## src/rtl/wn_pdcchrx_freq_chest_expand.sv

```systemverilog
// rtl/wn_pdcchrx_freq_chest_expand.sv - repeats each averaged DMRS channel estimate over its data REs
// Optional macro WN_PDCCHRX_CHEST_EXPAND_REIDX_EN adds data_out_tuser (RE index within symbol).
module wn_pdcchrx_freq_chest_expand #(
    parameter int nRx = 2
) (
    input  logic              clk,
    input  logic              rstn,
    input  logic [4:0]        config_in_tdata,
    input  logic              config_in_tvalid,
    output logic              config_in_tready,
    input  logic [nRx*32-1:0] data_in_tdata,
    input  logic              data_in_tvalid,
    output logic              data_in_tready,
    input  logic              data_in_tlast,
    output logic [nRx*32-1:0] data_out_tdata,
    output logic              data_out_tvalid,
    input  logic              data_out_tready,
    output logic              data_out_tlast
`ifdef WN_PDCCHRX_CHEST_EXPAND_REIDX_EN
    ,
    output logic [10:0]       data_out_tuser
`endif
);

    typedef enum logic [1:0] {IDLE, LOAD, EXPAND} state_t;

    state_t     state, state_nxt;
    logic [4:0] rep_cnt, rep_max;
    logic [1:0] sym_cnt, sym_max;
    logic       held_last;
    logic       out_hs, in_hs, last_beat;

    assign out_hs    = data_out_tvalid && data_out_tready;
    assign in_hs     = data_in_tvalid && data_in_tready;
    assign last_beat = (state == EXPAND) && out_hs && (rep_cnt == rep_max);

    always_ff @(posedge clk or negedge rstn) begin
        if (!rstn) state <= IDLE;
        else       state <= state_nxt;
    end

    // Ready signals are pure state decodes; rstn gating keeps config_in_tready low during reset.
    always_comb begin
        state_nxt        = state;
        config_in_tready = 1'b0;
        data_in_tready   = 1'b0;
        case (state)
            IDLE: begin
                config_in_tready = rstn;
                if (config_in_tvalid) state_nxt = LOAD;
            end
            LOAD: begin
                data_in_tready = 1'b1;
                if (data_in_tvalid) state_nxt = EXPAND;
            end
            EXPAND: begin
                if (last_beat) begin
                    if (held_last) begin
                        state_nxt = (sym_cnt == sym_max) ? IDLE : LOAD;
                    end else begin
                        data_in_tready = 1'b1;
                        state_nxt      = data_in_tvalid ? EXPAND : LOAD;
                    end
                end
            end
            default: state_nxt = IDLE;
        endcase
    end

    always_ff @(posedge clk or negedge rstn) begin
        if (!rstn) begin
            rep_cnt         <= '0;
            rep_max         <= '0;
            sym_cnt         <= '0;
            sym_max         <= '0;
            held_last       <= 1'b0;
            data_out_tdata  <= '0;
            data_out_tvalid <= 1'b0;
            data_out_tlast  <= 1'b0;
        end else begin
            if (state == IDLE && config_in_tvalid) begin
                case (config_in_tdata[2:0])
                    3'd2:    rep_max <= 5'd5;
                    3'd3:    rep_max <= 5'd8;
                    default: rep_max <= 5'd17;
                endcase
                sym_max <= (config_in_tdata[4:3] == 2'd0) ? 2'd0 : config_in_tdata[4:3] - 2'd1;
                sym_cnt <= '0;
            end
            if (in_hs) begin
                data_out_tdata  <= data_in_tdata;
                held_last       <= data_in_tlast;
                rep_cnt         <= '0;
                data_out_tvalid <= 1'b1;
                data_out_tlast  <= 1'b0;
            end else if (last_beat) begin
                data_out_tvalid <= 1'b0;
                data_out_tlast  <= 1'b0;
                rep_cnt         <= '0;
                if (held_last) sym_cnt <= (sym_cnt == sym_max) ? 2'd0 : sym_cnt + 2'd1;
            end else if (state == EXPAND && out_hs) begin
                rep_cnt        <= rep_cnt + 5'd1;
                data_out_tlast <= held_last && ((rep_cnt + 5'd1) == rep_max);
            end
        end
    end

`ifdef WN_PDCCHRX_CHEST_EXPAND_REIDX_EN
    always_ff @(posedge clk or negedge rstn) begin
        if (!rstn)       data_out_tuser <= '0;
        else if (out_hs) data_out_tuser <= data_out_tlast ? 11'd0 : data_out_tuser + 11'd1;
    end
`endif

endmodule

```

## config.mk

```make
export PLATFORM = ihp-sg13g2
export DESIGN_NAME = wn_pdcchrx_freq_chest_expand
export DESIGN_NICKNAME = d
export VERILOG_FILES = /design/src/rtl/wn_pdcchrx_freq_chest_expand.sv
export SDC_FILE = /design/constraint.sdc
export NUM_CORES = 1
export LEC_CHECK = 0
export ABC_AREA = 1
export BUFFER_PORTS_ARGS = -buffer_cell sg13g2_buf_2
export CAP_MARGIN = 20
export CORE_UTILIZATION = 40
export CTS_BUF_LIST = sg13g2_buf_4 sg13g2_buf_8
export DETAILED_ROUTE_END_ITERATION = 12
export PLACE_DENSITY = 0.69
export SLEW_MARGIN = 30
export SYNTH_ARGS = -nofsm -noshare
export SYNTH_HDL_FRONTEND = slang
export SYNTH_SLANG_ARGS = --single-unit
export TNS_END_PERCENT = 30
```

## constraint.sdc

```tcl
create_clock -name clk -period 1.2 [get_ports clk]
set_input_delay 0.12 -clock clk [delete_from_list [all_inputs] [get_ports clk]]
set_output_delay 0.12 -clock clk [all_outputs]
set_load 0.05 [all_outputs]
```

==> results of run 1 <==
==> sequential cells by signal (all words and copies together) (netlist names) <==
name and flops:
data_out_tdata 64, data_out_tlast 1, data_out_tvalid 1, held_last 1, rep_cnt 5, rep_max 4, state 2, sym_cnt 2
sym_max 2
==> cell usage after synthesis, drive strengths merged <==
library cell	count	share of area, %
a21oi	5	0.66
inv	81	6.5
xor2	3	0.63
and3	1	0.18
o21ai	75	9.9
and2	1	0.13
buf	17	7.5
dfrbpq	82	58
a21o	3	0.55
nor2b	4	0.58
nor3	3	0.40
nand3	9	1.2
nand3b	2	0.37
nor2	8	0.90
nand2	86	9.2
nand4	2	0.32
nand2b	3	0.40
nor4	1	0.16
xnor2	10	2.1
==> stage by stage <==
step	setup slack [ns]	setup TNS, ns
finish	-0.126	-5.78
global route	-0.240	-12.34
CTS	-0.110	-4.57
detailed placement	-0.0533	-0.907
global placement	-0.0183	-0.0854
floorplan	0.0124	0
==> layer usage <==
| metal | vias to the layer above | part of all wire [%] | GRT usage (%) |
|---|---|---|---|
| Metal3 | 64 | 41 | 12.0 |
| Metal5 | - | 0 | 0 |
| Metal2 | 1569 | 57 | 20.9 |
| Metal1 | 1883 | - | - |
| Metal4 | 0 | 2.0 | 0.131 |
==> where the power goes <==
group / total [uW] / switching [uW] / internal [uW]
clock network: 1760 / 725 / 1040
logic: 5900 / 3400 / 2500
registers: 5870 / 457 / 5410
total: 13500 / 4580 / 8950
==> layout by cell type (no fill, tap or decap), drive strengths merged <==
master	Yosys	layout
buf	17	239
inv	81	95
nand2	86	86
dfrbpq	82	82
o21ai	75	75
dlygate4sd3	0	70
xnor2	10	10
nand3	9	9
nor2	8	8
a21oi	5	5
nor2b	4	4
nand2b	3	3
xor2	3	3
a21o	3	3
nor3	3	3
nand4	2	2
nand3b	2	2
and3	1	1
and2	1	1
nor4	1	1
==> worst max-delay path: stages, from the launching register on <==
cell and delay, ns:
dfrbpq_2 0.19, xnor2_1 0.12, nand2_2 0.09, nor2b_2 0.06, nand2_2 0.06, buf_2 0.08, nand2_2 0.03, nand3_1 0.14
buf_8 0.15, buf_16 0.09, buf_16 0.07, o21ai_1 0.10
==> logic make-up after synthesis <==
family / Yosys count / share of synthesized area (%)
AND/OR/NAND/NOR: 120 / 13.8
buffers and inverters: 98 / 13.9
AO/OA/AOI/OAI: 83 / 11.1
flip-flops: 82 / 58.4
XOR/XNOR: 13 / 2.74
==> final cells by class <==
| cell class | instances | area, sq um | share of cell area, % |
|---|---|---|---|
| Inverter | 81 | 448 | 4.26 |
| Multi-Input combinational cell | 216 | 1940 | 18.4 |
| Clock buffer | 17 | 392 | 3.73 |
| Clock inverter | 14 | 76.2 | 0.724 |
| Sequential cell | 82 | 4030 | 38.3 |
| Timing Repair Buffer | 292 | 3640 | 34.6 |
==> final timing paths <==
check	from	end	slack, ns	cells past startpoint
setup reg to reg	rep_max[4]	data_out_tdata[59]	-0.13	11
min in group asynchronous	rstn	sym_cnt[1]	0.18	2
max in group asynchronous	rstn	data_out_tdata[60]	0.71	3
hold / removal	config_in_tdata[0]	rep_max[2]	0.02	3
hold reg to reg	data_out_tdata[7]	data_out_tdata[7]	0.29	2
setup / recovery	rep_max[4]	data_out_tdata[59]	-0.13	11
==> timing repair <==
| action | in CTS | in global routing |
|---|---|---|
| endpoints found under the setup margin | 54 | 76 |
| resized for setup | 37 | 16 |
| pin swaps | 14 | 16 |
| setup buffers | 26 | 1 |
| hold buffers | 69 | 1 |
| hold endpoints to repair | 68 | 1 |
==> impl_metrics.ini, run 1 <==
[global_routing]
grt_pass1_wl_um = 25200
grt_usage_pct = 8.00
grt_pass1_vias = 3794
grt_max_degree = 17
grt_antenna_before_repair = 0
overflow = 0

[power]
p_leak_uw = 0.492
cellPowerDensity_nw_per_um2 = 1290
power_uw = 13500
ir_worst_vdd_mv = 41.7

[drt]
vias = 3516
avgRoutedWirePerCell_um = 22.8
drt_iter0_drc = 120
ant_nets = 0
drc = 0
metal2Wirelength_um = 9070
viasPerCell = 5.01
routed_wl_um = 16000
dr.pass1.iters = 5
wl_metal4_um = 317
dr_wl_metal3_um = 6640

[logic_synthesis]
synthCells = 396
seq_area_frac_synth_pct = 58.4
ys_ff_latch = 82
syn_area_sq_um = 6880
ys_warn_count = 1
syn_nets = 471
ys_types = 27
synth.avg_cell_area_sq_um = 17.4

[timing]
slew_headroom_pct = 90.8
period_minus_slack_ns = 1.33
setup_violations = 70
hold_viol = 0
fin_crit_sh_pct = 110
setup_ws_ns = -0.126
hold-worst-slack_ns = 0.0156
tightest_slew_ns = 0.231
max_freq_mhz = 754
slew_violations = 0
rsz0062_at_grt = true
drv_fanout = 1
clock_skew_ns = 0.00384

[clock_tree]
clock_latency_ns = 0.32
h-tree-depth = 4
root_buffer = buf_4
clkTransAtPathRegs_ns = 0.04
clock_sinks = 82
cts_tree = done
cts_buffer_depth = 2
numCtsBuffers = 17

[place]
hpwl_um = 11300
place_area_sq_um = 8250
dpl.cell_count = 579
gp_congestion = 0.578
port_buffers = 142

[setup_path]
cp_data_required_time_ns = 1.38
critPathKind = reg2reg
end_kind = register
worstPathArrival_ns = 1.51
cp-start-kind = register
cp_max_fo = 6

[status]
outcome = complete, but fails checks
violations = fanout limit, setup timing

[final_layout]
area_delta_synth_final_pct = 52.9
drive_gt1_share_pct = 30.8
nets = 765
fillCellCount = 822
fin_cells = 702
stdcell_area_sq_um = 10500
antenna_cells = 0
final_util_pct = 62.7

[job]
cap_violations = 0

[floorplan]
core-area_sq_um = 16800
io_pins = 143
taps = 0
start_util_pct = 41.0
core.rowCount = 34
die_w_um = 166
fp.dieH_um = 166
die-area_sq_um = 27600

[worst_hold_path]
hold_class = in2reg
(Power assumes the default switching activity.)
==> run 2: changes to the inputs <==
--- a/config.mk
+++ b/config.mk
@@ -5,13 +5,12 @@
 export SDC_FILE = /design/constraint.sdc
 export NUM_CORES = 1
 export LEC_CHECK = 0
-export ABC_AREA = 1
 export BUFFER_PORTS_ARGS = -buffer_cell sg13g2_buf_2
 export CAP_MARGIN = 20
 export CORE_UTILIZATION = 40
 export CTS_BUF_LIST = sg13g2_buf_4 sg13g2_buf_8
 export DETAILED_ROUTE_END_ITERATION = 12
-export PLACE_DENSITY = 0.69
+export PLACE_DENSITY = 0.7
 export SLEW_MARGIN = 30
 export SYNTH_ARGS = -nofsm -noshare
 export SYNTH_HDL_FRONTEND = slang
==> run 2 against run 1 <==
  * The flow still finishes with violations (fanout limit, setup timing)
  * Via count decreased by 18%
  * First-iteration DRC count decreased by 13%
  * Core utilization up 2.7 points
  * Sequential share of layout area increased by 2.6 points
  * Clock-buffer cell count is the same
  * Clock skew up 0.0013 ns
  * Synthesized cell count decreased by 37%
  * Non-clock buffer count fell by 18
  * Final cell count down 23%
  * Register-to-register slack barely moved
  * Global-route usage is 0.056 points lower
  * Critical endpoint is now data_out_tdata[15]
==> impl_metrics.ini, run 2 <==
[floorplan]
core.rowCount = 32
taps = 0
die-area_sq_um = 25500
die_w_um = 160
core-area_sq_um = 15000
fp.dieH_um = 160
start_util_pct = 41.4
io_pins = 143

[setup_path]
reg2reg_to = data_out_tdata[15]
cp-start-kind = register
end_kind = register
worstPathArrival_ns = 1.52
critPathKind = reg2reg
timing.rr.start = rep_max[3]
worst_path_largest_cell_delay_ns = 0.19
cp_data_required_time_ns = 1.41
crit_path_cell_trace = xnor2_1 > nand4_1 > o21ai_1 > buf_1 > nand2_2 > buf_8 > buf_16 > mux2_1
cp_max_fo = 8
cp_slowest_cell = dfrbpq_1
r2r_slack_ns = -0.11
reg2reg_depth = 8

[timing]
clock_skew_ns = 0.00515
slew_violations = 0
rsz0062_at_grt = true
hold_viol = 0
slew_headroom_pct = 92.1
tightest_slew_ns = 0.198
fin_setup_tns_ns = -5.85
max_freq_mhz = 762
drv_fanout = 1
period_minus_slack_ns = 1.31
fin_crit_sh_pct = 109
setup_ws_ns = -0.113
setup_violations = 73

[logic_synthesis]
yosysMostFrequentCell = dfrbpq_1
syn_area_sq_um = 6220
synth_area_leaders = dfrbpq_1, mux2_1, buf_8
synthFlopType = dfrbpq_1
synthCells = 248
seq_area_frac_synth_pct = 64.5
synth_common_cells = dfrbpq_1, mux2_1, nand2_1, nor2_1, o21ai_1
ys_types = 29
synth.avg_cell_area_sq_um = 25.1
synth_area_leader_cell = dfrbpq_1
ys_warn_count = 1
synth_top_area_share_pct = 64.5
ys_ff_latch = 82
syn_nets = 323

[clock_tree]
clock_latency_ns = 0.34
h-tree-depth = 4
numCtsBuffers = 17
clock_sinks = 82
clkTransAtPathRegs_ns = 0.03
cts_buffer_depth = 2
root_buffer = buf_4
cts_tree = done

[final_layout]
multi_input_area_sq_um = 2030
drive_gt1_share_pct = 35.5
area_delta_synth_final_pct = 58.0
fillCellCount = 657
final_common_cell = buf_2
largest_reg_flops = 64
ff_latch_area_sq_um = 4020
layout_common_cells = buf_2, dfrbpq_1, dlygate4sd3_1
nets = 606
reg_top3 = data_out_tdata x64, rep_cnt x5, rep_max x4
top_register = data_out_tdata
antenna_cells = 0

[place]
port_buffers = 142
hpwl_um = 10300
gp_congestion = 0.583
pre_cts_slack_ns = -0.0600

[job]
cap_violations = 0

[drt]
dr_wl_metal3_um = 6740
dr.pass1.iters = 4
vias = 2874
wl_metal4_um = 76
routed_wl_um = 15100
avgRoutedWirePerCell_um = 27.8
metal2Wirelength_um = 8290
ant_nets = 0
drc = 0
viasPerCell = 5.28
drt_iter0_drc = 105

[global_routing]
overflow = 0
grt_usage_pct = 7.95
grt_antenna_before_repair = 0
grt_max_degree = 17
grt_pass1_vias = 3127
grt_pass1_wl_um = 22600

[status]
outcome = complete, but fails checks
violations = fanout limit, setup timing

[power]
p_leak_uw = 0.430
intPower_uw = 8570
power.share.sequential_pct = 45.9
p_sw_share_pct = 32.8
switching_power_uw = 4180
cellPowerDensity_nw_per_um2 = 1300
ir_worst_vdd_mv = 23.3
power_frac_comb_pct = 39.9
clkPwrFrac_pct = 14.1

[worst_hold_path]
hp-start = config_in_tdata[1]
min_to = rep_max[2]
hold_depth = 4
hold_class = in2reg
## run 2: metrics by stage
stage | cells | power (uW) | utilization (%) | hold WS (ns) | instance area (sq um)
after floorplan | 248 | 9000 | - | 0.217 | 6240
after global placement | 430 | 10400 | 52.2 | 0.283 | 7850
after detailed placement | 430 | 10500 | 52.2 | 0.292 | 7850
after CTS | 540 | 12700 | 64.9 | 0.0193 | 9750
after global routing | 544 | 13200 | 65.4 | 0.0146 | 9840
final | 544 | 12800 | 65.4 | 0.0275 | 9840
## run 2: repair_timing
action,4_1_cts,5_1_grt
gates resized for setup,18,7
endpoints found under the setup margin,53,77
setup buffers,7,4
hold endpoints to repair,68,0
pin swaps,3,8
hold buffers,71,0
## run 2: worst max-delay path by stage
stage / from / end / slack [ns] / depth (start not counted)
final: rep_max[3] / data_out_tdata[15] / -0.11 / 8
after global routing: rep_max[3] / data_out_tdata[15] / -0.20 / 8
after CTS: rep_max[4] / data_out_tdata[0] / -0.10 / 8
after detailed placement: rep_max[2] / data_out_tdata[27] / -0.06 / 7
after global placement: rep_cnt[4] / data_out_tdata[26] / 0.001 / 7
after floorplan: rep_cnt[4] / data_out_tdata[29] / -0.42 / 7
## run 2: power groups by stage
| stage | clock (uW) | sequential, uW | combinational [uW] |
|---|---|---|---|
| floorplan | 0 | 7630 | 1370 |
| global placement | 0 | 5870 | 4550 |
| detailed placement | 0 | 5870 | 4610 |
| CTS | 1830 | 5850 | 5010 |
| global route | 1930 | 5960 | 5340 |
| finish | 1800 | 5860 | 5090 |
## run 2: critical path: cells and delay by family (launching register included)
family,cells,cell delay (ns)
AOI/OAI and AO/OA,1,0.14
muxes,1,0.14
xor gates and xnor gates,1,0.12
DFF,1,0.19
buffers and inverters,3,0.32
and+or+nand+nor,2,0.27
## run 2: area by class of cell
class                   instances  area share [%]
inverters                       6           0.332
repair buffers                274            33.3
clock buffers                  17            3.98
clock inverters                15           0.830
multi-input cells             150            20.6
flip-flops and latches         82            40.9
## run 2: logic make-up after synthesis
family / Yosys count / synth area share, %
compound gates: 22 / 3.79
xor+xnor: 9 / 2.10
buf+inv: 16 / 2.92
flops: 82 / 64.5
mux: 64 / 18.7
simple gates: 55 / 7.99
## run 2: layer usage
metal	up-vias	part of all wire, %	global-route usage [%]
Metal3	24	45	12.4
Metal5	-	0.0066	0
Metal4	2	0.50	0
Metal1	1514	-	-
Metal2	1334	55	20.3
==> run 3: changes to the inputs <==
--- a/config.mk
+++ b/config.mk
@@ -7,10 +7,10 @@
 export LEC_CHECK = 0
 export BUFFER_PORTS_ARGS = -buffer_cell sg13g2_buf_2
 export CAP_MARGIN = 20
-export CORE_UTILIZATION = 40
+export CORE_UTILIZATION = 46
 export CTS_BUF_LIST = sg13g2_buf_4 sg13g2_buf_8
 export DETAILED_ROUTE_END_ITERATION = 12
-export PLACE_DENSITY = 0.7
+export PLACE_DENSITY = 0.79
 export SLEW_MARGIN = 30
 export SYNTH_ARGS = -nofsm -noshare
 export SYNTH_HDL_FRONTEND = slang
==> run 3 against run 2 <==
  * The flow still finishes with violations (fanout limit, setup timing)
  * Design area down 2.0%
  * Wire length is 1.1% lower
  * Combinational power fell by 4%
  * Critical path type unchanged
  * Critical endpoint is now data_out_tdata[29]
==> impl_metrics.ini, run 3 (synthesis results as in run 2) <==
[global_routing]
grt_antenna_before_repair = 0
grt_max_degree = 17
grt_pass1_wl_um = 22600
grt_usage_pct = 8.85
overflow = 0
grt_pass1_vias = 3062

[drt]
metal2Wirelength_um = 8870
drc = 0
drt_iter0_drc = 213
highest_layer = Metal4
avgRoutedWirePerCell_um = 27.7
routed_wl_um = 14900
dr_wl_metal3_um = 5640
dr.pass1.iters = 4
vias = 2863
wl_metal4_um = 423
ant_nets = 0
viasPerCell = 5.31

[job]
cap_violations = 0

[setup_path]
cp-start-kind = register
end_kind = register
worst_path_largest_cell_delay_ns = 0.19
r2r_slack_ns = -0.09
worstPathArrival_ns = 1.51
cp_max_fo = 8
reg2reg_depth = 9
cp_slowest_cell = dfrbpq_2
crit_path_cell_trace = xnor2_1 > nand4_1 > o21ai_1 > buf_1 > nand2_2 > buf_8 > buf_16 > buf_16 > mux2_1
cp_common_cell = buf_16
cp_data_required_time_ns = 1.41
critPathKind = reg2reg

[power]
power_uw = 12500
p_leak_uw = 0.317
cellPowerDensity_nw_per_um2 = 1300
ir_worst_vdd_mv = 22.7

[timing]
drv_fanout = 1
setup_violations = 69
fin_setup_tns_ns = -4.12
setup_ws_ns = -0.0937
hold_viol = 0
rsz0062_at_grt = true
slew_violations = 0
tightest_slew_ns = 0.263
period_minus_slack_ns = 1.29
slew_headroom_pct = 89.5
clock_skew_ns = 0.00596
max_freq_mhz = 773
fin_crit_sh_pct = 108

[status]
violations = fanout limit, setup timing
outcome = complete, but fails checks

[final_layout]
reg_top3 = data_out_tdata x64, rep_cnt x5, rep_max x4
largest_reg_flops = 64
layout_common_cells = buf_2, dfrbpq_1, dlygate4sd3_1
top_register = data_out_tdata
final_util_pct = 73.5
drive_gt1_share_pct = 36.2
antenna_cells = 0
stdcell_area_sq_um = 9640
area_delta_synth_final_pct = 54.9
fillCellCount = 518
final_common_cell = buf_2
nets = 602

[floorplan]
taps = 0
start_util_pct = 47.4
core.rowCount = 30
die_w_um = 151
fp.dieH_um = 151
core-area_sq_um = 13100
io_pins = 143
die-area_sq_um = 22900

[place]
pre_cts_slack_ns = -0.0677
place_area_sq_um = 7870
hpwl_um = 10600
port_buffers = 142
gp_congestion = 0.558

[clock_tree]
cts_tree = done
root_buffer = buf_4
h-tree-depth = 4
clock_sinks = 82
clkTransAtPathRegs_ns = 0.03
cts_buffer_depth = 2
clock_latency_ns = 0.33
numCtsBuffers = 17

[worst_hold_path]
hold_class = in2async
-- run 3: cell type report --
type,count,area [sq um],area share [%]
flip-flops and latches,82,4030,41.8
clock buffers,17,392,4.07
clock inverters,14,76.2,0.791
inverters,6,32.7,0.339
multi-input cells,150,2040,21.1
repair buffers,270,3070,31.9
-- run 3: layer usage --
metal / track usage [%] / vias to the layer above
Metal2: 24.9 / 1289
Metal4: 0.0789 / 0
Metal1: - / 1510
Metal5: 0 / -
Metal3: 12.0 / 64
-- run 3: repair_timing --
item	in CTS	in global routing
gates resized for setup	6	14
setup endpoints to repair	58	77
setup buffers	5	4
hold buffers	70	1
hold endpoints to repair	68	1
pin swaps	3	7
-- run 3: critical path, delay by kind of cell (launching register included) --
family,cells,cell delay (ns)
buf+inv,4,0.36
compound gates,1,0.15
flops,1,0.19
mux,1,0.13
xor+xnor,1,0.10
simple gates,2,0.24
-- run 3: path summary, 6_finish.rpt --
kind                                     from            endpoint
setup reg to reg                   rep_cnt[2]  data_out_tdata[29]
setup / recovery                   rep_cnt[2]  data_out_tdata[29]
max in group asynchronous                rstn  data_out_tdata[51]
min in group clk           config_in_tdata[1]          rep_max[2]
hold reg to reg                    sym_max[0]          sym_max[0]
hold / removal                           rstn            state[0]
-- run 3: power by group --
part	switching [uW]	total, uW	internal, uW
clock network	724	1760	1040
registers	448	5880	5440
logic	2940	4900	1960
-- run 3: per-stage QoR --
| stage | instances | hold WS, ns |
|---|---|---|
| floorplan | 248 | 0.217 |
| finish | 539 | 0.0182 |
| global placement | 428 | 0.290 |
| CTS | 534 | 0.0136 |
| global route | 539 | 0.00334 |
| detailed placement | 428 | 0.294 |
